This design was run with modified .lib files in place of the original ASAP7 PDK's. Gate delays, capacitances and power were changed (see the excerpt below), so these are not the results of the original ASAP7. The PDK's .lef, .gds and wire RC files are unchanged.

--- src/rtl/ub_access_scheduler_if.sv ---
// Host-side bus of the unified-buffer access scheduler: the write handshake
// and the read-burst control/return path. master = host, slave = scheduler.
interface ub_access_scheduler_if #(
  parameter int ADDRESSSIZE = 10,
  parameter int WORDSIZE    = 64,
  parameter int LENWIDTH    = 6
);
  logic                   wr_valid;
  logic                   wr_ready;
  logic [ADDRESSSIZE-1:0] wr_addr;
  logic [WORDSIZE-1:0]    wr_data;
  logic                   rd_start;
  logic [ADDRESSSIZE-1:0] rd_base;
  logic [LENWIDTH-1:0]    rd_len;
  logic                   rd_busy;
  logic [WORDSIZE-1:0]    rd_data;
  logic                   rd_data_valid;
  logic                   rd_done;

  modport master (
    output wr_valid, wr_addr, wr_data, rd_start, rd_base, rd_len,
    input  wr_ready, rd_busy, rd_data, rd_data_valid, rd_done
  );

  modport slave (
    input  wr_valid, wr_addr, wr_data, rd_start, rd_base, rd_len,
    output wr_ready, rd_busy, rd_data, rd_data_valid, rd_done
  );
endinterface

--- src/rtl/ub_access_scheduler.sv ---
// Unified-buffer access scheduler: arbitrates host writes and read bursts onto
// a single-port SRAM with one-cycle read latency. Writes are accepted only in
// IDLE; a burst issues one address per cycle (wrapping), then spends one DRAIN
// cycle collecting the last word.
// Optional feature: define UB_SCHED_STATS_EN to add the wr_stall_cycles and
// rd_words_total statistics outputs.
module ub_access_scheduler #(
  parameter int ADDRESSSIZE = 10,
  parameter int WORDSIZE    = 64,
  parameter int LENWIDTH    = 6
) (
  input  logic                   clk,
  input  logic                   rst_n,
  ub_access_scheduler_if.slave   bus,
  output logic                   sram_we,
  output logic [ADDRESSSIZE-1:0] sram_addr,
  output logic [WORDSIZE-1:0]    sram_din,
  input  logic [WORDSIZE-1:0]    sram_dout
`ifdef UB_SCHED_STATS_EN
  ,
  output logic [15:0]            wr_stall_cycles,
  output logic [15:0]            rd_words_total
`endif
);

  typedef enum logic [1:0] {IDLE, READ, DRAIN} state_t;

  localparam logic [LENWIDTH-1:0] LEN_ONE = LENWIDTH'(1);

  state_t                 r_state;
  state_t                 w_next;
  logic [ADDRESSSIZE-1:0] r_base;
  logic [LENWIDTH-1:0]    r_len;
  logic [LENWIDTH-1:0]    r_idx;
  logic                   r_vld;
  logic                   r_done;
  logic                   w_start;
  logic                   w_last;

  // A zero-length request never leaves IDLE.
  assign w_start = (r_state == IDLE) && bus.rd_start && (bus.rd_len != '0);
  assign w_last  = (r_idx == (r_len - LEN_ONE));

  // Next-state and combinational SRAM/handshake drive.
  always_comb begin
    w_next       = r_state;
    bus.wr_ready = 1'b0;
    sram_we      = 1'b0;
    sram_addr    = '0;
    sram_din     = '0;
    case (r_state)
      IDLE: begin
        bus.wr_ready = 1'b1;
        if (bus.wr_valid) begin
          sram_we   = 1'b1;
          sram_addr = bus.wr_addr;
          sram_din  = bus.wr_data;
        end
        if (w_start) w_next = READ;
      end
      READ: begin
        sram_addr = r_base + ADDRESSSIZE'(r_idx);
        if (w_last) w_next = DRAIN;
      end
      DRAIN: w_next = IDLE;
      default: w_next = IDLE;
    endcase
  end

  // State register.
  always_ff @(posedge clk or negedge rst_n) begin
    if (!rst_n) r_state <= IDLE;
    else        r_state <= w_next;
  end

  // Burst context: latched at start, index advances once per issued read.
  always_ff @(posedge clk or negedge rst_n) begin
    if (!rst_n) begin
      r_base <= '0;
      r_len  <= '0;
      r_idx  <= '0;
    end else if (w_start) begin
      r_base <= bus.rd_base;
      r_len  <= bus.rd_len;
      r_idx  <= '0;
    end else if (r_state == READ) begin
      r_idx  <= r_idx + LEN_ONE;
    end
  end

  // Read-return qualifiers trail each issue by the SRAM's one-cycle latency.
  always_ff @(posedge clk or negedge rst_n) begin
    if (!rst_n) begin
      r_vld  <= 1'b0;
      r_done <= 1'b0;
    end else begin
      r_vld  <= (r_state == READ);
      r_done <= (r_state == READ) && w_last;
    end
  end

  assign bus.rd_busy       = (r_state != IDLE);
  assign bus.rd_data_valid = r_vld;
  assign bus.rd_done       = r_done;
  // Data is forced to zero outside valid cycles so nothing leaks after reset.
  assign bus.rd_data       = r_vld ? sram_dout : '0;

`ifdef UB_SCHED_STATS_EN
  logic [15:0] r_stall;
  logic [15:0] r_words;

  // Saturating count of cycles in which a write was held off.
  always_ff @(posedge clk or negedge rst_n) begin
    if (!rst_n)
      r_stall <= '0;
    else if (bus.wr_valid && !bus.wr_ready && (r_stall != 16'hFFFF))
      r_stall <= r_stall + 16'd1;
  end

  // Wrapping count of delivered burst words.
  always_ff @(posedge clk or negedge rst_n) begin
    if (!rst_n)     r_words <= '0;
    else if (r_vld) r_words <= r_words + 16'd1;
  end

  assign wr_stall_cycles = r_stall;
  assign rd_words_total  = r_words;
`endif

endmodule

--- src/flat_wrapper.sv ---
// flat-port wrapper written by rule: the top's interface ports become plain ports
module ub_access_scheduler_flat 
#(
  parameter int ADDRESSSIZE = 10,
  parameter int WORDSIZE    = 64,
  parameter int LENWIDTH    = 6
)
  (clk, rst_n, sram_we, sram_addr, sram_din, sram_dout, bus_wr_valid, bus_wr_addr, bus_wr_data, bus_rd_start, bus_rd_base, bus_rd_len, bus_wr_ready, bus_rd_busy, bus_rd_data, bus_rd_data_valid, bus_rd_done);
  ub_access_scheduler_if #(.ADDRESSSIZE(ADDRESSSIZE), .WORDSIZE(WORDSIZE), .LENWIDTH(LENWIDTH)) bus_i ();
  input  logic clk;
  input  logic rst_n;
  output logic sram_we;
  output logic [ADDRESSSIZE-1:0] sram_addr;
  output logic [WORDSIZE-1:0] sram_din;
  input  logic [WORDSIZE-1:0] sram_dout;
  input wire logic [$bits(bus_i.wr_valid)-1:0] bus_wr_valid;
  input wire logic [$bits(bus_i.wr_addr)-1:0] bus_wr_addr;
  input wire logic [$bits(bus_i.wr_data)-1:0] bus_wr_data;
  input wire logic [$bits(bus_i.rd_start)-1:0] bus_rd_start;
  input wire logic [$bits(bus_i.rd_base)-1:0] bus_rd_base;
  input wire logic [$bits(bus_i.rd_len)-1:0] bus_rd_len;
  output wire logic [$bits(bus_i.wr_ready)-1:0] bus_wr_ready;
  output wire logic [$bits(bus_i.rd_busy)-1:0] bus_rd_busy;
  output wire logic [$bits(bus_i.rd_data)-1:0] bus_rd_data;
  output wire logic [$bits(bus_i.rd_data_valid)-1:0] bus_rd_data_valid;
  output wire logic [$bits(bus_i.rd_done)-1:0] bus_rd_done;
  assign bus_i.wr_valid = bus_wr_valid;
  assign bus_i.wr_addr = bus_wr_addr;
  assign bus_i.wr_data = bus_wr_data;
  assign bus_i.rd_start = bus_rd_start;
  assign bus_i.rd_base = bus_rd_base;
  assign bus_i.rd_len = bus_rd_len;
  assign bus_wr_ready = bus_i.wr_ready;
  assign bus_rd_busy = bus_i.rd_busy;
  assign bus_rd_data = bus_i.rd_data;
  assign bus_rd_data_valid = bus_i.rd_data_valid;
  assign bus_rd_done = bus_i.rd_done;
  ub_access_scheduler #(.ADDRESSSIZE(ADDRESSSIZE), .WORDSIZE(WORDSIZE), .LENWIDTH(LENWIDTH)) u_core (.clk(clk), .rst_n(rst_n), .bus(bus_i), .sram_we(sram_we), .sram_addr(sram_addr), .sram_din(sram_din), .sram_dout(sram_dout));
endmodule
--- config.mk ---
export PLATFORM = asap7
export DESIGN_NAME = ub_access_scheduler_flat
export DESIGN_NICKNAME = d
export VERILOG_FILES = /design/src/rtl/ub_access_scheduler_if.sv /design/src/rtl/ub_access_scheduler.sv /design/src/flat_wrapper.sv
export SDC_FILE = /design/constraint.sdc
export NUM_CORES = 1
export LEC_CHECK = 0
export ABC_AREA = 1
export BC_NLDM_LIB_FILES = /design/modified/asap7sc7p5t_AO_RVT_FF_nldm_211120.lib /design/modified/asap7sc7p5t_INVBUF_RVT_FF_nldm_220122.lib /design/modified/asap7sc7p5t_OA_RVT_FF_nldm_211120.lib /design/modified/asap7sc7p5t_SIMPLE_RVT_FF_nldm_211120.lib /design/modified/asap7sc7p5t_SEQ_RVT_FF_nldm_220123.lib
export BUFFER_PORTS_ARGS = -buffer_cell BUFx4_ASAP7_75t_R
export CAP_MARGIN = 20
export CORE_MARGIN = 2.5
export CORE_UTILIZATION = 35
export CORNER = BC
export CTS_CLUSTER_SIZE = 40
export DETAILED_ROUTE_END_ITERATION = 7
export PLACE_DENSITY = 0.74
export SLEW_MARGIN = 20
export SYNTH_ARGS = -nofsm -noshare
export SYNTH_HDL_FRONTEND = slang
export SYNTH_SLANG_ARGS = --single-unit
export TNS_END_PERCENT = 100
--- constraint.sdc ---
# times in ps, capacitances in fF
create_clock -name clk -period 280 [get_ports clk]
set_input_delay 28 -clock clk [delete_from_list [all_inputs] [get_ports clk]]
set_output_delay 28 -clock clk [all_outputs]
set_load 0.5 [all_outputs]
--- asap7_excerpts/config.mk ---
# From asap7/config.mk (excerpt)
# A value set with ?= is a default, which the design's own settings replace.
export DONT_USE_CELLS          = *x1p*_ASAP7* *xp*_ASAP7*
export DONT_USE_CELLS          += SDF* ICG*
export PLACE_DENSITY ?= 0.60
export MIN_ROUTING_LAYER       ?= M2
export MIN_CLK_ROUTING_LAYER   ?= M4
export MAX_ROUTING_LAYER       ?= M7
--- asap7_excerpts/tech.lef ---
# From asap7/lef/asap7_tech_1x_201209.lef (excerpt)
LAYER M1
  TYPE ROUTING ;
  DIRECTION VERTICAL ;
  PITCH 0.036 ;
  WIDTH 0.018 ;
END M1
LAYER M2
  TYPE ROUTING ;
  DIRECTION HORIZONTAL ;
  WIDTH 0.018 ;
  PITCH 0.045 0.036 ;
END M2
LAYER M3
  TYPE ROUTING ;
  DIRECTION VERTICAL ;
  PITCH 0.036 ;
  WIDTH 0.018 ;
END M3
LAYER M4
  TYPE ROUTING ;
  DIRECTION HORIZONTAL ;
  PITCH 0.048 ;
  WIDTH 0.024 ;
END M4
LAYER M5
  TYPE ROUTING ;
  DIRECTION VERTICAL ;
  PITCH 0.048 ;
  WIDTH 0.024 ;
END M5
LAYER M6
  TYPE ROUTING ;
  DIRECTION HORIZONTAL ;
  PITCH 0.064 ;
  WIDTH 0.032 ;
END M6
LAYER M7
  TYPE ROUTING ;
  DIRECTION VERTICAL ;
  PITCH 0.064 ;
  WIDTH 0.032 ;
  TYPE ROUTING ;
  DIRECTION VERTICAL ;
END M7
# From asap7/lef/asap7sc7p5t_28_R_1x_220121a.lef (excerpt)
SITE asap7sc7p5t
  CLASS CORE ;
  SIZE 0.054 BY 0.270 ;
END asap7sc7p5t
--- asap7_excerpts/setRC.tcl ---
# From asap7/setRC.tcl (excerpt)
# kohm/um and fF/um, for estimates until the routed wires are extracted.
set_layer_rc -layer M2 -resistance 4.62311E-02 -capacitance 1.84542E-01
set_layer_rc -layer M3 -resistance 3.63251E-02 -capacitance 1.53955E-01
set_layer_rc -layer M4 -resistance 2.03083E-02 -capacitance 1.89434E-01
set_layer_rc -layer M5 -resistance 1.93005E-02 -capacitance 1.71593E-01
set_layer_rc -layer M6 -resistance 1.18619E-02 -capacitance 1.76146E-01
set_layer_rc -layer M7 -resistance 1.25311E-02 -capacitance 1.47030E-01
set_wire_rc -signal -resistance 3.23151E-02 -capacitance 1.73323E-01
set_wire_rc -clock -resistance 5.13971E-02 -capacitance 1.44549E-01
--- asap7_excerpts/modified/cells.lib ---
/* Modified .lib (not the original ASAP7 values) */
/* An excerpt, not the whole library; the values are the modified ones that the flow read. It holds,
   for a selection of cell families, the type with the most instances after synthesis of the first
   run. It also covers part of the worst setup path after synthesis of the first run. Some of that
   path's arcs have their delay table, with only the index points near the path's slews and loads.
   The other tables are samples, cut to their first index points. Units and nominal conditions, the
   same in each file, are given once. Everything else is left out. */
/* /design/modified/asap7sc7p5t_AO_RVT_FF_nldm_211120.lib (modified) */
library (asap7sc7p5t_AO_RVT_FF_nldm_211120) {
  delay_model : table_lookup;
  capacitive_load_unit (1,ff);
  leakage_power_unit : "1pW";
  time_unit : "1ps";
  voltage_unit : "1V";
  input_threshold_pct_fall : 50;
  input_threshold_pct_rise : 50;
  nom_voltage : 0.77;
  output_threshold_pct_fall : 50;
  output_threshold_pct_rise : 50;
  slew_lower_threshold_pct_fall : 10;
  slew_lower_threshold_pct_rise : 10;
  slew_upper_threshold_pct_fall : 90;
  slew_upper_threshold_pct_rise : 90;
  lu_table_template (delay_template_7x7_x1) {
    variable_1 : input_net_transition;
    variable_2 : total_output_net_capacitance;
  }
  cell (AO32x1_ASAP7_75t_R) {
    area : 0.11664;
    leakage_power () {
      value : 51.0611;
    }
    pin (Y) {
      direction : output;
      function : "(A1 * A2 * A3) + (B1 * B2)";
      timing () {
        related_pin : "A1";
        timing_sense : positive_unate;
        timing_type : combinational;
        cell_rise (delay_template_7x7_x1) {
          index_1 ("5, 10");
          index_2 ("0.72, 1.44");
          values ( \
            "16.2919, 18.892", \
            "17.6074, 20.2017" \
          );
        }
      }
    }
    pin (A1) {
      direction : input;
      capacitance : 0.522577;
    }
    pin (A2) {
      direction : input;
      capacitance : 0.441553;
    }
    pin (A3) {
      direction : input;
      capacitance : 0.486401;
    }
    pin (B1) {
      direction : input;
      capacitance : 0.456754;
    }
    pin (B2) {
      direction : input;
      capacitance : 0.416504;
    }
  }
}
/* /design/modified/asap7sc7p5t_INVBUF_RVT_FF_nldm_220122.lib (modified) */
library (asap7sc7p5t_INVBUF_RVT_FF_nldm_211120) {
  lu_table_template (delay_template_7x7_x1) {
    variable_1 : input_net_transition;
    variable_2 : total_output_net_capacitance;
  }
  cell (BUFx2_ASAP7_75t_R) {
    area : 0.0729;
    leakage_power () {
      value : 87.8484;
    }
    pin (Y) {
      direction : output;
      function : "A";
      timing () {
        related_pin : "A";
        timing_sense : positive_unate;
        timing_type : combinational;
        cell_rise (delay_template_7x7_x1) {
          index_1 ("5, 10, 20");
          index_2 ("1.44, 2.88");
          values ( \
            "11.1647, 13.1768", \
            "12.5062, 14.5133", \
            "14.8837, 16.8782" \
          );
        }
      }
    }
    pin (A) {
      direction : input;
      capacitance : 0.542419;
    }
  }
  cell (INVx1_ASAP7_75t_R) {
    area : 0.04374;
    leakage_power () {
      value : 25.7668;
    }
    pin (Y) {
      direction : output;
      function : "!A";
      timing () {
        related_pin : "A";
        timing_sense : negative_unate;
        timing_type : combinational;
        cell_rise (delay_template_7x7_x1) {
          index_1 ("5, 10");
          index_2 ("2.88, 5.76");
          values ( \
            "8.42272, 14.2441", \
            "9.69291, 15.5446" \
          );
        }
      }
    }
    pin (A) {
      direction : input;
      capacitance : 0.854645;
    }
  }
}
/* /design/modified/asap7sc7p5t_OA_RVT_FF_nldm_211120.lib (modified) */
library (asap7sc7p5t_OA_RVT_FF_nldm_211120) {
  lu_table_template (delay_template_7x7_x1) {
    variable_1 : input_net_transition;
    variable_2 : total_output_net_capacitance;
  }
  cell (OA21x2_ASAP7_75t_R) {
    area : 0.10206;
    leakage_power () {
      value : 84.059;
    }
    pin (Y) {
      direction : output;
      function : "(A1 * B) + (A2 * B)";
    }
    pin (A1) {
      direction : input;
      capacitance : 0.754396;
    }
    pin (A2) {
      direction : input;
      capacitance : 0.791158;
    }
    pin (B) {
      direction : input;
      capacitance : 0.776312;
    }
  }
  cell (OAI21x1_ASAP7_75t_R) {
    area : 0.11664;
    pin (Y) {
      direction : output;
      function : "(!A1 * !A2) + (!B)";
      timing () {
        related_pin : "A2";
        timing_sense : negative_unate;
        timing_type : combinational;
        cell_rise (delay_template_7x7_x1) {
          index_1 ("5, 10");
          index_2 ("0.72, 1.44");
          values ( \
            "5.86932, 7.31531", \
            "6.77364, 8.24015" \
          );
        }
      }
    }
    pin (A1) {
      direction : input;
      capacitance : 1.51184;
    }
    pin (A2) {
      direction : input;
      capacitance : 1.31628;
    }
    pin (B) {
      direction : input;
      capacitance : 1.68225;
    }
  }
}
/* /design/modified/asap7sc7p5t_SIMPLE_RVT_FF_nldm_211120.lib (modified) */
library (asap7sc7p5t_SIMPLE_RVT_FF_nldm_250407) {
  lu_table_template (delay_template_7x7) {
    variable_1 : input_net_transition;
    variable_2 : total_output_net_capacitance;
  }
  power_lut_template (power_template_7x7) {
    variable_1 : input_transition_time;
    variable_2 : total_output_net_capacitance;
  }
  cell (AND3x1_ASAP7_75t_R) {
    area : 0.08748;
    cell_leakage_power : 58.6789;
    leakage_power () {
      value : 58.6789;
    }
    pin (Y) {
      direction : output;
      function : "(A * B * C)";
      timing () {
        related_pin : "A";
        timing_sense : positive_unate;
        timing_type : combinational;
        cell_rise (delay_template_7x7) {
          index_1 ("5, 10, 20");
          index_2 ("0.72, 1.44");
          values ( \
            "18.7602, 21.8093", \
            "20.2559, 23.2879", \
            "23.2205, 26.2685" \
          );
        }
      }
      internal_power () {
        related_pin : "C";
        rise_power (power_template_7x7) {
          index_1 ("5, 10");
          index_2 ("0.72, 1.44, 2.88");
          values ( \
            "0.286079, 0.293848, 0.303223", \
            "0.277643, 0.285328, 0.294732" \
          );
        }
      }
    }
    pin (A) {
      direction : input;
      capacitance : 0.692521;
    }
    pin (B) {
      direction : input;
      capacitance : 0.649194;
    }
    pin (C) {
      direction : input;
      capacitance : 0.684142;
    }
  }
  cell (FAx1_ASAP7_75t_R) {
    area : 0.20412;
    cell_leakage_power : 159.973;
    leakage_power () {
      value : 159.973;
    }
    pin (CON) {
      direction : output;
      function : "(!A * !B) + (!A * !CI) + (!B * !CI)";
      timing () {
        related_pin : "A";
        timing_sense : negative_unate;
        timing_type : combinational;
        cell_rise (delay_template_7x7) {
          index_1 ("5, 10, 20");
          index_2 ("0.72, 1.44, 2.88");
          values ( \
            "11.9392, 15.1521, 21.5073", \
            "13.0903, 16.3141, 22.6881", \
            "15.1961, 18.4197, 24.8098" \
          );
        }
      }
    }
    pin (SN) {
      direction : output;
      function : "(A * B * !CI) + (A * !B * CI) + (!A * B * CI) + (!A * !B * !CI)";
    }
    pin (A) {
      direction : input;
      capacitance : 2.4928;
    }
    pin (B) {
      direction : input;
      capacitance : 2.73522;
    }
    pin (CI) {
      direction : input;
      capacitance : 2.01457;
    }
  }
  cell (NAND2x1_ASAP7_75t_R) {
    area : 0.08748;
    cell_leakage_power : 62.0694;
    leakage_power () {
      value : 62.0694;
    }
    pin (Y) {
      direction : output;
      function : "(!A) + (!B)";
      timing () {
        related_pin : "A";
        timing_sense : negative_unate;
        timing_type : combinational;
        cell_rise (delay_template_7x7) {
          index_1 ("40, 80, 160");
          index_2 ("1.44, 2.88");
          values ( \
            "22.8999, 29.1092", \
            "31.2006, 39.3788", \
            "43.6261, 54.3929" \
          );
        }
      }
    }
    pin (A) {
      direction : input;
      capacitance : 1.2732;
    }
    pin (B) {
      direction : input;
      capacitance : 1.27505;
    }
  }
  cell (NOR2x1_ASAP7_75t_R) {
    area : 0.08748;
    cell_leakage_power : 34.8634;
    leakage_power () {
      value : 34.8634;
    }
    pin (Y) {
      direction : output;
      function : "(!A * !B)";
      timing () {
        related_pin : "B";
        timing_sense : negative_unate;
        timing_type : combinational;
        cell_fall (delay_template_7x7) {
          index_1 ("5, 10, 20, 40, 80");
          index_2 ("0.72, 1.44");
          values ( \
            "4.1505, 5.46335", \
            "5.10749, 6.53207", \
            "6.34341, 8.22708", \
            "8.00366, 10.4522", \
            "10.2, 13.4214" \
          );
        }
      }
      internal_power () {
        related_pin : "B";
        rise_power (power_template_7x7) {
          index_1 ("5, 10");
          index_2 ("0.72, 1.44");
          values ( \
            "0.821716, 0.840705", \
            "0.800602, 0.816351" \
          );
        }
      }
    }
    pin (A) {
      direction : input;
      capacitance : 1.12212;
    }
    pin (B) {
      direction : input;
      capacitance : 1.13732;
    }
  }
  cell (OR4x1_ASAP7_75t_R) {
    area : 0.10206;
    cell_leakage_power : 59.4124;
    leakage_power () {
      value : 59.4124;
    }
    pin (Y) {
      direction : output;
      function : "(A) + (B) + (C) + (D)";
      timing () {
        related_pin : "A";
        timing_sense : positive_unate;
        timing_type : combinational;
        cell_rise (delay_template_7x7) {
          index_1 ("5, 10");
          index_2 ("0.72, 1.44, 2.88");
          values ( \
            "11.8815, 14.3348, 18.9356", \
            "13.5792, 16.0354, 20.6496" \
          );
        }
      }
    }
    pin (A) {
      direction : input;
      capacitance : 0.670069;
    }
    pin (B) {
      direction : input;
      capacitance : 0.625918;
    }
    pin (C) {
      direction : input;
      capacitance : 0.624581;
    }
    pin (D) {
      direction : input;
      capacitance : 0.643052;
    }
  }
  cell (TIEHIx1_ASAP7_75t_R) {
    area : 0.04374;
    cell_leakage_power : 0.622689;
    leakage_power () {
      value : 0.622689;
    }
    pin (H) {
      direction : output;
      function : "1";
    }
  }
  cell (XOR2x2_ASAP7_75t_R) {
    area : 0.16038;
    cell_leakage_power : 94.632;
    leakage_power () {
      value : 94.632;
    }
    pin (Y) {
      direction : output;
      function : "(A * !B) + (!A * B)";
      timing () {
        related_pin : "A";
        timing_sense : non_unate;
        timing_type : combinational;
        cell_rise (delay_template_7x7) {
          index_1 ("5, 10");
          index_2 ("1.44, 2.88, 5.76");
          values ( \
            "17.3685, 19.3123, 22.6213", \
            "18.4717, 20.4187, 23.727" \
          );
        }
      }
    }
    pin (A) {
      direction : input;
      capacitance : 0.946035;
    }
    pin (B) {
      direction : input;
      capacitance : 1.02765;
    }
  }
}
/* /design/modified/asap7sc7p5t_SEQ_RVT_FF_nldm_220123.lib (modified) */
library (asap7sc7p5t_SEQ_RVT_FF_nldm_220123) {
  lu_table_template (delay_template_7x7) {
    variable_1 : input_net_transition;
    variable_2 : total_output_net_capacitance;
  }
  power_lut_template (passive_power_template_7x1) {
    variable_1 : input_transition_time;
  }
  cell (DFFASRHQNx1_ASAP7_75t_R) {
    area : 0.37908;
    leakage_power () {
      value : 177.324;
    }
    pin (QN) {
      direction : output;
      function : "IQN";
      timing () {
        related_pin : "CLK";
        timing_sense : non_unate;
        timing_type : rising_edge;
        cell_fall (delay_template_7x7) {
          index_1 ("5, 10");
          index_2 ("2.88, 5.76, 11.52");
          values ( \
            "55.6404, 67.104, 85.5916", \
            "57.4705, 68.9306, 87.4175" \
          );
        }
      }
    }
    pin (CLK) {
      direction : input;
      capacitance : 0.568562;
      internal_power () {
        when : "(!D * !RESETN * !SETN * !QN)";
        rise_power (passive_power_template_7x1) {
          index_1 ("5, 10, 20");
          values ( \
            "0.324465, 0.31977, 0.315223" \
          );
        }
      }
    }
    pin (D) {
      direction : input;
      capacitance : 0.704475;
    }
    pin (RESETN) {
      direction : input;
      capacitance : 0.907287;
    }
    pin (SETN) {
      direction : input;
      capacitance : 1.31584;
    }
    ff (IQN,IQNN) {
      clear : "!SETN";
      clocked_on : "CLK";
      next_state : "!D";
      preset : "!RESETN";
    }
  }
}
Results with the modified .lib:
---- Use of the excerpt's cells after synthesis of the first run ----
instances and area
  cell                           number  area (sq um)
  AND3x1                         72      6.299
  INVx1                          47      2.056
  NOR2x1                         39      3.412
  BUFx2                          28      2.041
  DFFASRHQNx1                    26      9.856
  NAND2x1                        25      2.187
  OA21x2                         19      1.939
  OAI21x1                        17      1.983
  XOR2x2                         10      1.604
  AO32x1                         3       0.350
  FAx1                           1       0.204
  OR4x1                          1       0.102
  TIEHIx1                        1       0.044
  types not in the excerpt (13)  95      9.856
  all cells                      384     41.932

---- Slew, load and delay along the worst setup path after synthesis of the first run ----
OpenSTA, ideal clock, no wires.
start of the path
  path kind ............................... register -> register
  launch clock arrival .................... 0.0 ps
arc by arc
  cell         pins     transitions  input transition (ps)  fanout  output load (fF)  cell delay (ps)
  DFFASRHQNx1  CLK->QN  rise->fall   0.0                    4       4.44              60.0
  NAND2x1      A->Y     fall->rise   40.7                   2       2.62              28.2
  NOR2x1       B->Y     rise->fall   32.5                   1       0.95              8.1
  XOR2x2       A->Y     fall->rise   9.1                    1       0.87              17.5
  XOR2x2       A->Y     rise->rise   5.8                    1       1.14              17.1
  NOR2x1       B->Y     rise->fall   6.1                    1       0.85              4.6
  INVx1        A->Y     fall->rise   6.8                    3       4.09              11.3
  NOR2x1       B->Y     rise->fall   20.0                   1       1.32              7.9
  OAI21x1      A2->Y    fall->rise   9.9                    1       0.70              6.7
at the end point
  data arrival time ....................... 161.5 ps
  required time ........................... 262.0 ps
  slack ................................... 100.6 ps

Results with the modified .lib:
==> metrics.md, run 1 <==
| Metric | Value |
|---|---|
| Outcome | `completed` |
| Flop-to-flop setup slack | `75 ps` |
| MaxCap Viol Count | `0` |
| WL/cell | `about 2.9 um` |
| Unrepaired setup endpoints after global routing | `false` |
| Hold_buf cts | `1` |
| Remaining DRCs | `0` |
| DR vias | `around 4600` |
| Starting density of the core | `approximately 37%` |
| Number of buffers created by CTS | `3` |
| Most common cell after layout, fill and taps aside | `BUFx4` |
| Leakage Power | `51.24 nW` |
| Number of nets with antenna violations after routing | `0` |
| Fin Setup TNS | `0 ps` |
| Fraction of layout cells with a size suffix above 1 | `around three fifths` |
| Clock sink count | `26` |
| Slew of the pin with the lowest slew margin | `between 100 and 150 ps` |
| Number of port buffers | `300` |
| Clock latency on the worst-skew pair | `around 36 ps` |
| Flip-flop and latch count after synthesis | `26` |
| Share of flip-flops with an asynchronous set or reset after synthesis | `between 90% and 100%` |
| Startpoint of the most critical register-to-register path | `u_core.r_state[1]$_DFFE_PN0P_` |
| Total routed wire length on the M2 layer | `roughly 630 um` |
| Buffers inserted during post-CTS setup optimization | `0` |
| Clock H-tree levels | `1` |
| Cell with the most instances on the worst path | `NOR2x1` |
| Most frequent cells in the layout | `303 x BUFx4, 72 x AND3x1, 64 x AND2x2` |
| Worst min-delay path class | `primary input to register` |
| X dimension of the die | `about 16 um` |
| First-pass iteration count of the detailed router | `4` |
| Final hold violation count | `0` |
| Final worst-path cycle share | `between 90% and 100%` |
| Amount of wire on M3 after detailed routing | `around 840 um` |
| Depth of the worst register-to-register path | `8` |
| Post-synthesis cell area | `approximately 42 um2` |
| Maximum buffer depth of the clock tree | `2` |
| Cell types with the largest area share after synthesis | `DFFASRHQNx1 24%, AND3x1 15%, AND2x2 13%, NOR2x1 8.1%, NAND2x1 5.2%` |
| Crit start category | `register` |
| Cells after Synth | `384` |
| FF-to-FF End | `u_core.r_idx[4]$_DFFE_PN0P_` |
| Largest net degree at the start of global routing | `66` |
| Final setup violation count | `0` |
| Highest net fanout along the worst path | `7` |
| Fillers | `677` |
| Grt ovf | `0` |
| Boundary pin count | `between 300 and 400` |
| FP Rows | `39` |
| Leading area contributor after synthesis | `DFFASRHQNx1` |
| Fraction of the yosys area taken by sequential cells | `23.50%` |
| Final core utilization | `around two thirds` |
| Count of distinct cell types in the synthesized netlist | `26` |
| P&R area growth vs syn | `77.50%` |
| Net count, final | `850` |
| Start-to-end type of the worst setup path | `register to output pin` |
| Final RePlAce weighted congestion | `around 0.54` |
| Max transition margin | `68.69%` |
| Most frequently used flop master after synthesis | `DFFASRHQNx1` |
| GRT Overall Usage | `roughly a tenth` |
| Delay of the slowest cell on the worst path | `~79 ps` |
| Worst-case vdd ir drop | `slightly above 2 mV` |
| Cell-by-cell trace of the critical path | `XNOR2x2, NOR2x1, NAND2x1, NOR2x1, NOR2x1, XNOR2x2, OAI21x1, BUFx4` |
| Type of element capturing the critical path | `output pin` |
| Clock-pin transition on the worst setup and hold timing paths | `roughly 20 ps` |
| Ys Warns | `1` |
| Hold slack final | `between 0.8 and 0.9 ps` |
| Die area | `about 250 um2` |
| Power density of the placed cells | `between 4000 and 5000 mW/mm2` |
| Number of diodes | `0` |
| Arrival @ worst endpoint | `roughly 230 ps` |
| Highest clock rate | `between 3000 and 4000 MHz` |
| Capture point of the worst path | `sram_addr[7]` |
| CTS-repair resized insts | `0` |
| Half-perimeter wire length after placement | `2003 um` |
| Violation count after the first detailed-route iteration | `about 190` |
| Clock tree from TritonCTS | `done` |
| Die Y | `around 16 um` |
| Global-route wire length before repair | `~2900 um` |
| Number of global-route vias before repair | `about 4200` |
| Routed wire length on M4 | `roughly 470 um` |
| Required time of the worst setup path | `between 200 and 300 ps` |
| FF/Latch Area | `slightly below 10 um2` |
| Cell at the root of the clock tree | `BUFx4` |
| Ratio of routed vias to standard cells | `between 5 and 6` |
| Core area | `between 100 and 150 um2` |
| Area of the multi-input gates | `about 27 um2` |
| Number of max-slew violations in the final report | `0` |
| Slowest CP cell | `DFFASRHQNx1` |
| Launching instance or port of the critical path | `u_core.r_idx[4]$_DFFE_PN0P_` |
| Total wire length | `between 2000 and 2500 um` |
| Synth top area share | `a little under a quarter` |
| Mean area per synthesized cell | `0.1092 um2` |
| Min cycle time layout | `around 260 ps` |
| Worst Skew | `between 2 and 2.5 ps` |
==> synth_stat cells (3+ instances only) <==
master       count
AND3x1          72
NOR3x1           4
BUFx6f           4
AND2x2          64
OA21x2          19
DFFASRHQNx1     26
AO32x1           3
AOI21x1          3
XOR2x2          10
NOR2x1          39
NAND2x1         25
XNOR2x2          7
BUFx2           28
INVx1           47
OAI21x1         17
==> metal layers <==
metal,global-route usage [%],up-vias,part of all wire (%)
M1,-,1790,-
M2,16.39,2207,29
M3,17.02,411,38
M4,9.474,166,22
M5,5.418,0,12
M6,0,0,0
M7,0,-,0
==> final cells by class <==
class,count,share of cell area [%]
Multi-Input combinational cell,274,36.36
Tap cell,78,3.056
Clock buffer,3,0.4114
Sequential cell,26,13.24
Timing Repair Buffer,311,42.49
Inverter,49,2.919
Tie cell,26,1.528
==> logic make-up after synthesis <==
kind of cell | synth area share, %
buffers and inverters | 11.86
XOR/XNOR | 6.502
flip-flops | 23.50
adder cells (fa/ha/maj) | 0.7997
AND/OR/NAND/NOR | 43.85
other | 0.1043
AO/OA/AOI/OAI | 13.39
==> how the worst min path moves through the flow <==
stage | from | endpoint | slack (ps) | cells after the start
floorplan | rst_n | u_core.bus.rd_data_valid$_DFF_PN0_ | 8 | 0
global placement | rst_n | u_core.r_len[2]$_DFFE_PN0P_ | 31 | 1
detailed placement | rst_n | u_core.r_len[2]$_DFFE_PN0P_ | 31 | 1
CTS | bus_rd_base[5] | u_core.r_base[5]$_DFFE_PN0P_ | 1 | 2
global route | bus_rd_base[3] | u_core.r_base[3]$_DFFE_PN0P_ | 0.05 | 2
finish | bus_rd_base[8] | u_core.r_base[8]$_DFFE_PN0P_ | 0.9 | 2
==> state kept, by name (all words and copies together), names as in the netlist <==
signal and flops:
u_core.r_state 2, u_core.bus.rd_data_valid 1, u_core.bus.rd_done 1, u_core.r_base 10
u_core.r_len 6, u_core.r_idx 6
==> metrics by stage <==
stage | power [mW] | area (um2) | cells | worst slack, ps
after floorplan | 0.1388 | 43.03 | 409 | 100.6
after global placement | 0.2621 | 73.76 | 759 | 66.86
after detailed placement | 0.2628 | 73.76 | 759 | 65.03
after CTS | 0.3332 | 74.14 | 763 | 23.16
after global routing | 0.3425 | 74.43 | 767 | 16.18
final | 0.3324 | 74.43 | 767 | 24.01
==> critical path, delay by kind of cell, from the launching register on <==
kind,cells,cell delay (ps)
DFF,1,79
xor gates and xnor gates,2,46
buffers and inverters,1,16
and+or+nand+nor,4,43
AOI/OAI and AO/OA,1,6
==> where the power goes <==
group | switching, mW | total (mW) | internal (mW)
Sequential | 0 | 0.108 | 0.108
Combinational | 0.0393 | 0.153 | 0.113
Clock | 0.0444 | 0.0721 | 0.0278
Total | 0.0837 | 0.332 | 0.249
Note: power is estimated with default switching activity, not from simulation.
==> run 2: changes to the inputs <==
--- a/config.mk
+++ b/config.mk
@@ -15,6 +15,7 @@
 export CTS_CLUSTER_SIZE = 40
 export DETAILED_ROUTE_END_ITERATION = 7
 export PLACE_DENSITY = 0.74
+export REMOVE_ABC_BUFFERS = 1
 export SLEW_MARGIN = 20
 export SYNTH_ARGS = -nofsm -noshare
 export SYNTH_HDL_FRONTEND = slang
Results with the modified .lib:
==> run 2 against run 1 <==
Compared with the run above:
- worst setup slack lost 5.0 ps
- first-iteration DRC count grew 3.8%
- fmax shrank 1.9%
- flip-flop and latch count is the same
- non-clock buffer count grew 1
- worst hold slack gained 0.53 ps
- combinational power is essentially flat
- global-route usage grew 0.15 points
- sequential share of layout area is essentially flat
- critical endpoint is now sram_din[35]
==> metrics.md, run 2 (same netlist as run 1, synthesis figures left out) <==
| Metric | Value |
|---|---|
| Design internal power | `257.9 uW` |
| Leakage Power | `51.42 nW` |
| Net count, final | `851` |
| Buffers inserted during post-CTS setup optimization | `0` |
| MaxCap Viol Count | `0` |
| Final setup violation count | `0` |
| Slew of the pin with the lowest slew margin | `90.28 ps` |
| Total wire length | `about 2200 um` |
| Clock-pin transition on the worst setup and hold timing paths | `around 19 ps` |
| Remaining DRCs | `0` |
| Portion of total power attributed to the clock network | `about a quarter` |
| Number of diodes | `0` |
| DR vias | `about 4600` |
| Net switching fraction of the power | `25.03%` |
| Type of element capturing the critical path | `output pin` |
| Total power after layout | `around 340 uW` |
| Grt ovf | `0` |
| Power density of the placed cells | `between 4000 and 5000 mW/mm2` |
| Clock latency on the worst-skew pair | `about 36 ps` |
| Outcome | `completed` |
| Worst Skew | `about 2.6 ps` |
| Final RePlAce weighted congestion | `0.5567` |
| Sw power | `~86 uW` |
| GRT Overall Usage | `under 10%` |
| Highest net fanout along the worst path | `43` |
| Final worst-path cycle share | `between 90% and 100%` |
| Most frequent cells in the layout | `303 x BUFx4, 72 x AND3x1, 64 x AND2x2` |
| Start-to-end type of the worst setup path | `register to output pin` |
| Unrepaired setup endpoints after global routing | `false` |
| Die Y | `15.95 um` |
| Cell at the root of the clock tree | `BUFx4` |
| Worst min-delay path class | `primary input to register` |
| Half-perimeter wire length after placement | `2025 um` |
| Number of global-route vias before repair | `around 4100` |
| First-pass iteration count of the detailed router | `4` |
| Part of the power in registers | `31.3%` |
| Fin Setup TNS | `0 ps` |
| Worst setup slack after placement | `roughly 65 ps` |
| Core area | `114.3 um2` |
| WL/cell | `around 2.9 um` |
| Ratio of routed vias to standard cells | `between 5 and 6` |
| Clock sink count | `26` |
| FP Rows | `39` |
| Fraction of power consumed by combinational cells | `between 40% and 50%` |
| Minimum setup slack in the final design | `between 15 and 20 ps` |
| Arrival @ worst endpoint | `approximately 230 ps` |
| Violation count after the first detailed-route iteration | `approximately 190` |
| Crit start category | `register` |
| Largest net degree at the start of global routing | `64` |
| M3 track demand over resource in global routing | `between 15 and 20%` |
| Final hold violation count | `0` |
| Number of buffers created by CTS | `3` |
| Number of nets with antenna violations after routing | `0` |
| Number of port buffers | `300` |
| X dimension of the die | `about 16 um` |
| Min cycle time layout | `roughly 260 ps` |
| GR peak layer | `M3` |
| Delay of the slowest cell on the worst path | `62 ps` |
| Cell-by-cell trace of the critical path | `INVx1, NOR2x1, BUFx3, AND3x1, BUFx4` |
| Hold slack final | `about 1.4 ps` |
| Design area | `~75 um2` |
| M4 GRT Util | `10.44%` |
| M2 track demand over resource | `15.11%` |
| Required time of the worst setup path | `approximately 250 ps` |
| Number of max-slew violations in the final report | `0` |
| Register bank with the most flops | `u_core.r_base` |
| Clock tree from TritonCTS | `done` |
| P&R area growth vs syn | `77.96%` |
| Starting density of the core | `36.69%` |
| Slowest CP cell | `DFFASRHQNx1` |
| Largest register FFs | `10` |
| Global-route wire length before repair | `approximately 2900 um` |
| Boundary pin count | `301` |
| Highest clock rate | `between 3000 and 4000 MHz` |
| Clock H-tree levels | `1` |
| Most common cell after layout, fill and taps aside | `BUFx4` |
| Maximum buffer depth of the clock tree | `2` |
| Worst-case vdd ir drop | `between 2 and 3 mV` |
| Registers with the most flip-flops | `u_core.r_base x10, u_core.r_idx x6, u_core.r_len x6` |
| Fraction of layout cells with a size suffix above 1 | `60.78%` |
| Post-Place Cell Area | `~74 um2` |
| Max transition margin | `71.79%` |
| Die area | `roughly 250 um2` |
run 2: cell types whose count changed in the layout (fill, tap and decap cells not counted):
cell,previous run,this run
BUFx4f,0,1
BUFx2,5,6
run 2: cell type report:
| class | instances | area (um2) |
|---|---|---|
| Timing Repair Buffer | 312 | 31.70 |
| Clock buffer | 4 | 0.4228 |
| Tie cell | 26 | 1.137 |
| Multi-Input combinational cell | 274 | 27.06 |
| Inverter | 49 | 2.172 |
| Tap cell | 78 | 2.274 |
| Fill cell | 632 | 39.67 |
| Sequential cell | 26 | 9.856 |
run 2: timing repair:
| item | in CTS | in global routing |
|---|---|---|
| hold buffers | 1 | 5 |
| endpoints found under the hold margin | 26 | 5 |
| resized for setup | 0 | 0 |
run 2: final timing paths:
| check | startpoint | to | slack, ps | cells after the start |
|---|---|---|---|---|
| min reg2reg | u_core.r_len[5]$_DFFE_PN0P_ | u_core.r_len[5]$_DFFE_PN0P_ | 58 | 2 |
| min in group asynchronous | rst_n | u_core.r_len[2]$_DFFE_PN0P_ | 1 | 2 |
| max | u_core.r_state[0]$_DFFE_PN0P_ | sram_din[35] | 19 | 5 |
| max in group asynchronous | rst_n | u_core.r_base[7]$_DFFE_PN0P_ | 266 | 2 |
| min | bus_rd_base[2] | u_core.r_base[2]$_DFFE_PN0P_ | 1 | 2 |
| max reg2reg | u_core.r_state[1]$_DFFE_PN0P_ | u_core.r_idx[4]$_DFFE_PN0P_ | 74 | 8 |
run 2: routing by layer:
layer  vias up  share of wire, %  routed length, um
M3         394                38                853
M7           -                 0                  0
M5           2                13                279
M2        2226                26                586
M1        1793                 -                  -
M6           0                 0                  0
M4         165                23                500
run 2: power groups by stage:
stage	combinational (mW)	sequential (mW)	clock (mW)
after detailed placement	0.152	0.111	0
after global placement	0.151	0.111	0
after global routing	0.159	0.108	0.0885
final	0.153	0.108	0.0834
after CTS	0.152	0.108	0.0844
after floorplan	0.0203	0.111	0
run 2: worst max-delay path: cells and delay by family (launching register included):
kind                   cells  cell delay, ps
buffers and inverters      3              66
DFF                        1              62
and+or+nand+nor            2              56
run 2: stage by stage:
stage          utilization, %  instances
6_report                65.29        769
5_1_grt                 65.29        769
4_1_cts                 64.97        764
3_5_place_dp            64.54        759
3_3_place_gp            64.54        759
2_1_floorplan               -        375
==> run 3: changes to the inputs <==
--- a/config.mk
+++ b/config.mk
@@ -9,12 +9,11 @@
 export BC_NLDM_LIB_FILES = /design/modified/asap7sc7p5t_AO_RVT_FF_nldm_211120.lib /design/modified/asap7sc7p5t_INVBUF_RVT_FF_nldm_220122.lib /design/modified/asap7sc7p5t_OA_RVT_FF_nldm_211120.lib /design/modified/asap7sc7p5t_SIMPLE_RVT_FF_nldm_211120.lib /design/modified/asap7sc7p5t_SEQ_RVT_FF_nldm_220123.lib
 export BUFFER_PORTS_ARGS = -buffer_cell BUFx4_ASAP7_75t_R
 export CAP_MARGIN = 20
-export CORE_MARGIN = 2.5
-export CORE_UTILIZATION = 35
+export CORE_UTILIZATION = 43
 export CORNER = BC
 export CTS_CLUSTER_SIZE = 40
 export DETAILED_ROUTE_END_ITERATION = 7
-export PLACE_DENSITY = 0.74
+export PLACE_DENSITY = 0.88
 export REMOVE_ABC_BUFFERS = 1
 export SLEW_MARGIN = 20
 export SYNTH_ARGS = -nofsm -noshare
Results with the modified .lib:
==> run 3 against run 2 <==
Compared with the run above:
- global-route usage grew 4.2 points
- combinational power about the same
- worst setup slack better by 4.6 ps
- core utilization is 12 points higher
- non-clock buffer count fell by 6
- largest cell class unchanged
==> metrics.md, run 3 (same netlist as run 1, synthesis figures left out) <==
| Metric | Value |
|---|---|
| Design internal power | `roughly 240 uW` |
| Sw power | `around 81 uW` |
| Grt ovf | `0` |
| Number of buffers created by CTS | `3` |
| Final worst-path cycle share | `about nine tenths` |
| Fillers | `between 500 and 600` |
| Area of the multi-input gates | `~27 um2` |
| Half-perimeter wire length after placement | `1515 um` |
| Clock-pin transition on the worst setup and hold timing paths | `29 ps` |
| Cell-by-cell trace of the critical path | `INVx1, NOR2x1, BUFx6f, AND3x1, INVx1, OAI21x1, BUFx4` |
| Design area | `~74 um2` |
| Most common cell after layout, fill and taps aside | `BUFx4` |
| Max transition margin | `a little over two thirds` |
| FF/Latch Area | `roughly 9.9 um2` |
| Net switching fraction of the power | `about a quarter` |
| Fraction of power consumed by combinational cells | `47.5%` |
| Fin Setup TNS | `0 ps` |
| Worst Skew | `slightly below 4 ps` |
| Ratio of routed vias to standard cells | `approximately 6.1` |
| Clock H-tree levels | `1` |
| Total wire length | `approximately 1700 um` |
| FF-to-FF End | `u_core.r_idx[4]$_DFFE_PN0P_` |
| Type of element capturing the critical path | `output pin` |
| Largest net degree at the start of global routing | `71` |
| Post-Place Cell Area | `between 70 and 80 um2` |
| DR vias | `~4600` |
| Crit start category | `register` |
| GRT Overall Usage | `around 14%` |
| Number of global-route vias before repair | `4400` |
| Power density of the placed cells | `4293 mW/mm2` |
| FP Rows | `36` |
| Cell with the most instances on the worst path | `INVx1` |
| Starting density of the core | `a little over two fifths` |
| Final hold violation count | `0` |
| Net count, final | `between 800 and 900` |
| Slowest CP cell | `DFFASRHQNx1` |
| Cell at the root of the clock tree | `BUFx2` |
| Number of nets with antenna violations after routing | `0` |
| Portion of total power attributed to the clock network | `roughly a fifth` |
| Final RePlAce weighted congestion | `0.6244` |
| Unrepaired setup endpoints after global routing | `false` |
| Global-route wire length before repair | `about 2400 um` |
| Largest register FFs | `10` |
| P&R area growth vs syn | `75.83%` |
| Start-to-end type of the worst setup path | `register to output pin` |
| Number of max-slew violations in the final report | `0` |
| Required time of the worst setup path | `252 ps` |
| CTS-repair resized insts | `0` |
| Fraction of layout cells with a size suffix above 1 | `between 60 and 70%` |
| Most frequent cells in the layout | `300 x BUFx4, 72 x AND3x1, 64 x AND2x2` |
| Startpoint of the most critical register-to-register path | `u_core.r_state[1]$_DFFE_PN0P_` |
| Highest clock rate | `about 3900 MHz` |
| Highest net fanout along the worst path | `70` |
| Clock tree from TritonCTS | `done` |
| Depth of the worst register-to-register path | `8` |
| Part of the power in registers | `33.9%` |
| Die area | `approximately 140 um2` |
| X dimension of the die | `between 10 and 15 um` |
| Register bank with the most flops | `u_core.r_base` |
| Delay of the slowest cell on the worst path | `~65 ps` |
| Remaining DRCs | `0` |
| Number of port buffers | `300` |
| Clock sink count | `26` |
| Flop-to-flop setup slack | `66 ps` |
| Registers with the most flip-flops | `u_core.r_base x10, u_core.r_idx x6, u_core.r_len x6` |
| WL/cell | `between 2 and 2.5 um` |
| Leakage Power | `about 50 nW` |
| Arrival @ worst endpoint | `between 200 and 250 ps` |
| Final setup violation count | `0` |
| Min cycle time layout | `approximately 260 ps` |
| Boundary pin count | `about 300` |
| Worst-case vdd ir drop | `between 2 and 2.5 mV` |
| MaxCap Viol Count | `0` |
| Outcome | `completed` |
| Clock latency on the worst-skew pair | `between 30 and 40 ps` |
| Number of diodes | `0` |
| Worst min-delay path class | `primary input to asynchronous set/reset pin` |
| Maximum buffer depth of the clock tree | `2` |
| Slew of the pin with the lowest slew margin | `roughly 94 ps` |
| Die Y | `about 12 um` |
| Core area | `95.53 um2` |
| First-pass iteration count of the detailed router | `4` |
| Violation count after the first detailed-route iteration | `between 100 and 150` |
==> run 3: cell type report <==
| class | instances | area share (%) |
|---|---|---|
| repair buffers | 306 | 42.30 |
| multi-input cells | 274 | 36.70 |
| flip-flops and latches | 26 | 13.37 |
| inverters | 49 | 2.946 |
| well taps | 72 | 2.848 |
| tie cells | 26 | 1.542 |
| clock buffers | 3 | 0.2966 |
==> run 3: how the worst max path moves through the flow <==
| stage | startpoint | end | slack [ps] | depth (start not counted) |
|---|---|---|---|---|
| 5_1_grt | u_core.r_idx[1]$_DFFE_PN0P_ | sram_addr[4] | 15 | 7 |
| 4_1_cts | u_core.r_idx[1]$_DFFE_PN0P_ | sram_addr[4] | 23 | 7 |
| 3_5_place_dp | u_core.r_idx[1]$_DFFE_PN0P_ | sram_addr[4] | 64 | 7 |
| 2_1_floorplan | u_core.r_state[0]$_DFFE_PN0P_ | sram_addr[7] | 38 | 5 |
| 6_report | u_core.r_state[1]$_DFFE_PN0P_ | sram_addr[7] | 24 | 7 |
| 3_3_place_gp | u_core.r_idx[0]$_DFFE_PN0P_ | sram_addr[7] | 68 | 9 |
==> run 3: power groups by stage <==
stage               registers [mW]  clock network, mW  logic [mW]
CTS                          0.107             0.0588       0.151
finish                       0.107             0.0589       0.150
floorplan                    0.111                  0      0.0203
detailed placement           0.111                  0       0.150
global placement             0.111                  0       0.149
global route                 0.107             0.0625       0.156
==> run 3: repair_timing <==
action                    4_1_cts  5_1_grt
hold buffers                    1        0
setup buffers                   0        0
hold endpoints to repair       26        0
==> run 3: per-stage QoR <==
step                util [%]  setup WS [ps]  instances  hold WS (ps)  power (mW)
floorplan                  -          38.17        375         7.885      0.1313
global placement       76.88          68.49        752         31.20      0.2600
detailed placement     76.88          64.17        752         31.15      0.2610
CTS                    77.18          23.19        756         1.297      0.3169
global route           77.18          14.71        756        0.7857      0.3255
finish                 77.18          23.71        756        0.5689      0.3165
==> run 3: per-layer routing <==
| metal | vias up | global-route usage, % | wire, um |
|---|---|---|---|
| M1 | 1780 | - | - |
| M2 | 2204 | 26.95 | 491 |
| M3 | 409 | 26.14 | 704 |
| M4 | 191 | 8.433 | 285 |
| M5 | 0 | 8.283 | 220 |
| M6 | 0 | 0 | 0 |
| M7 | - | 0 | 0 |
==> run 3: worst max-delay path: cells and delay by family (launching register included) <==
family	cells	cell delay [ps]
DFF	1	65
and+or+nand+nor	2	43
buffers and inverters	4	57
AOI/OAI and AO/OA	1	4
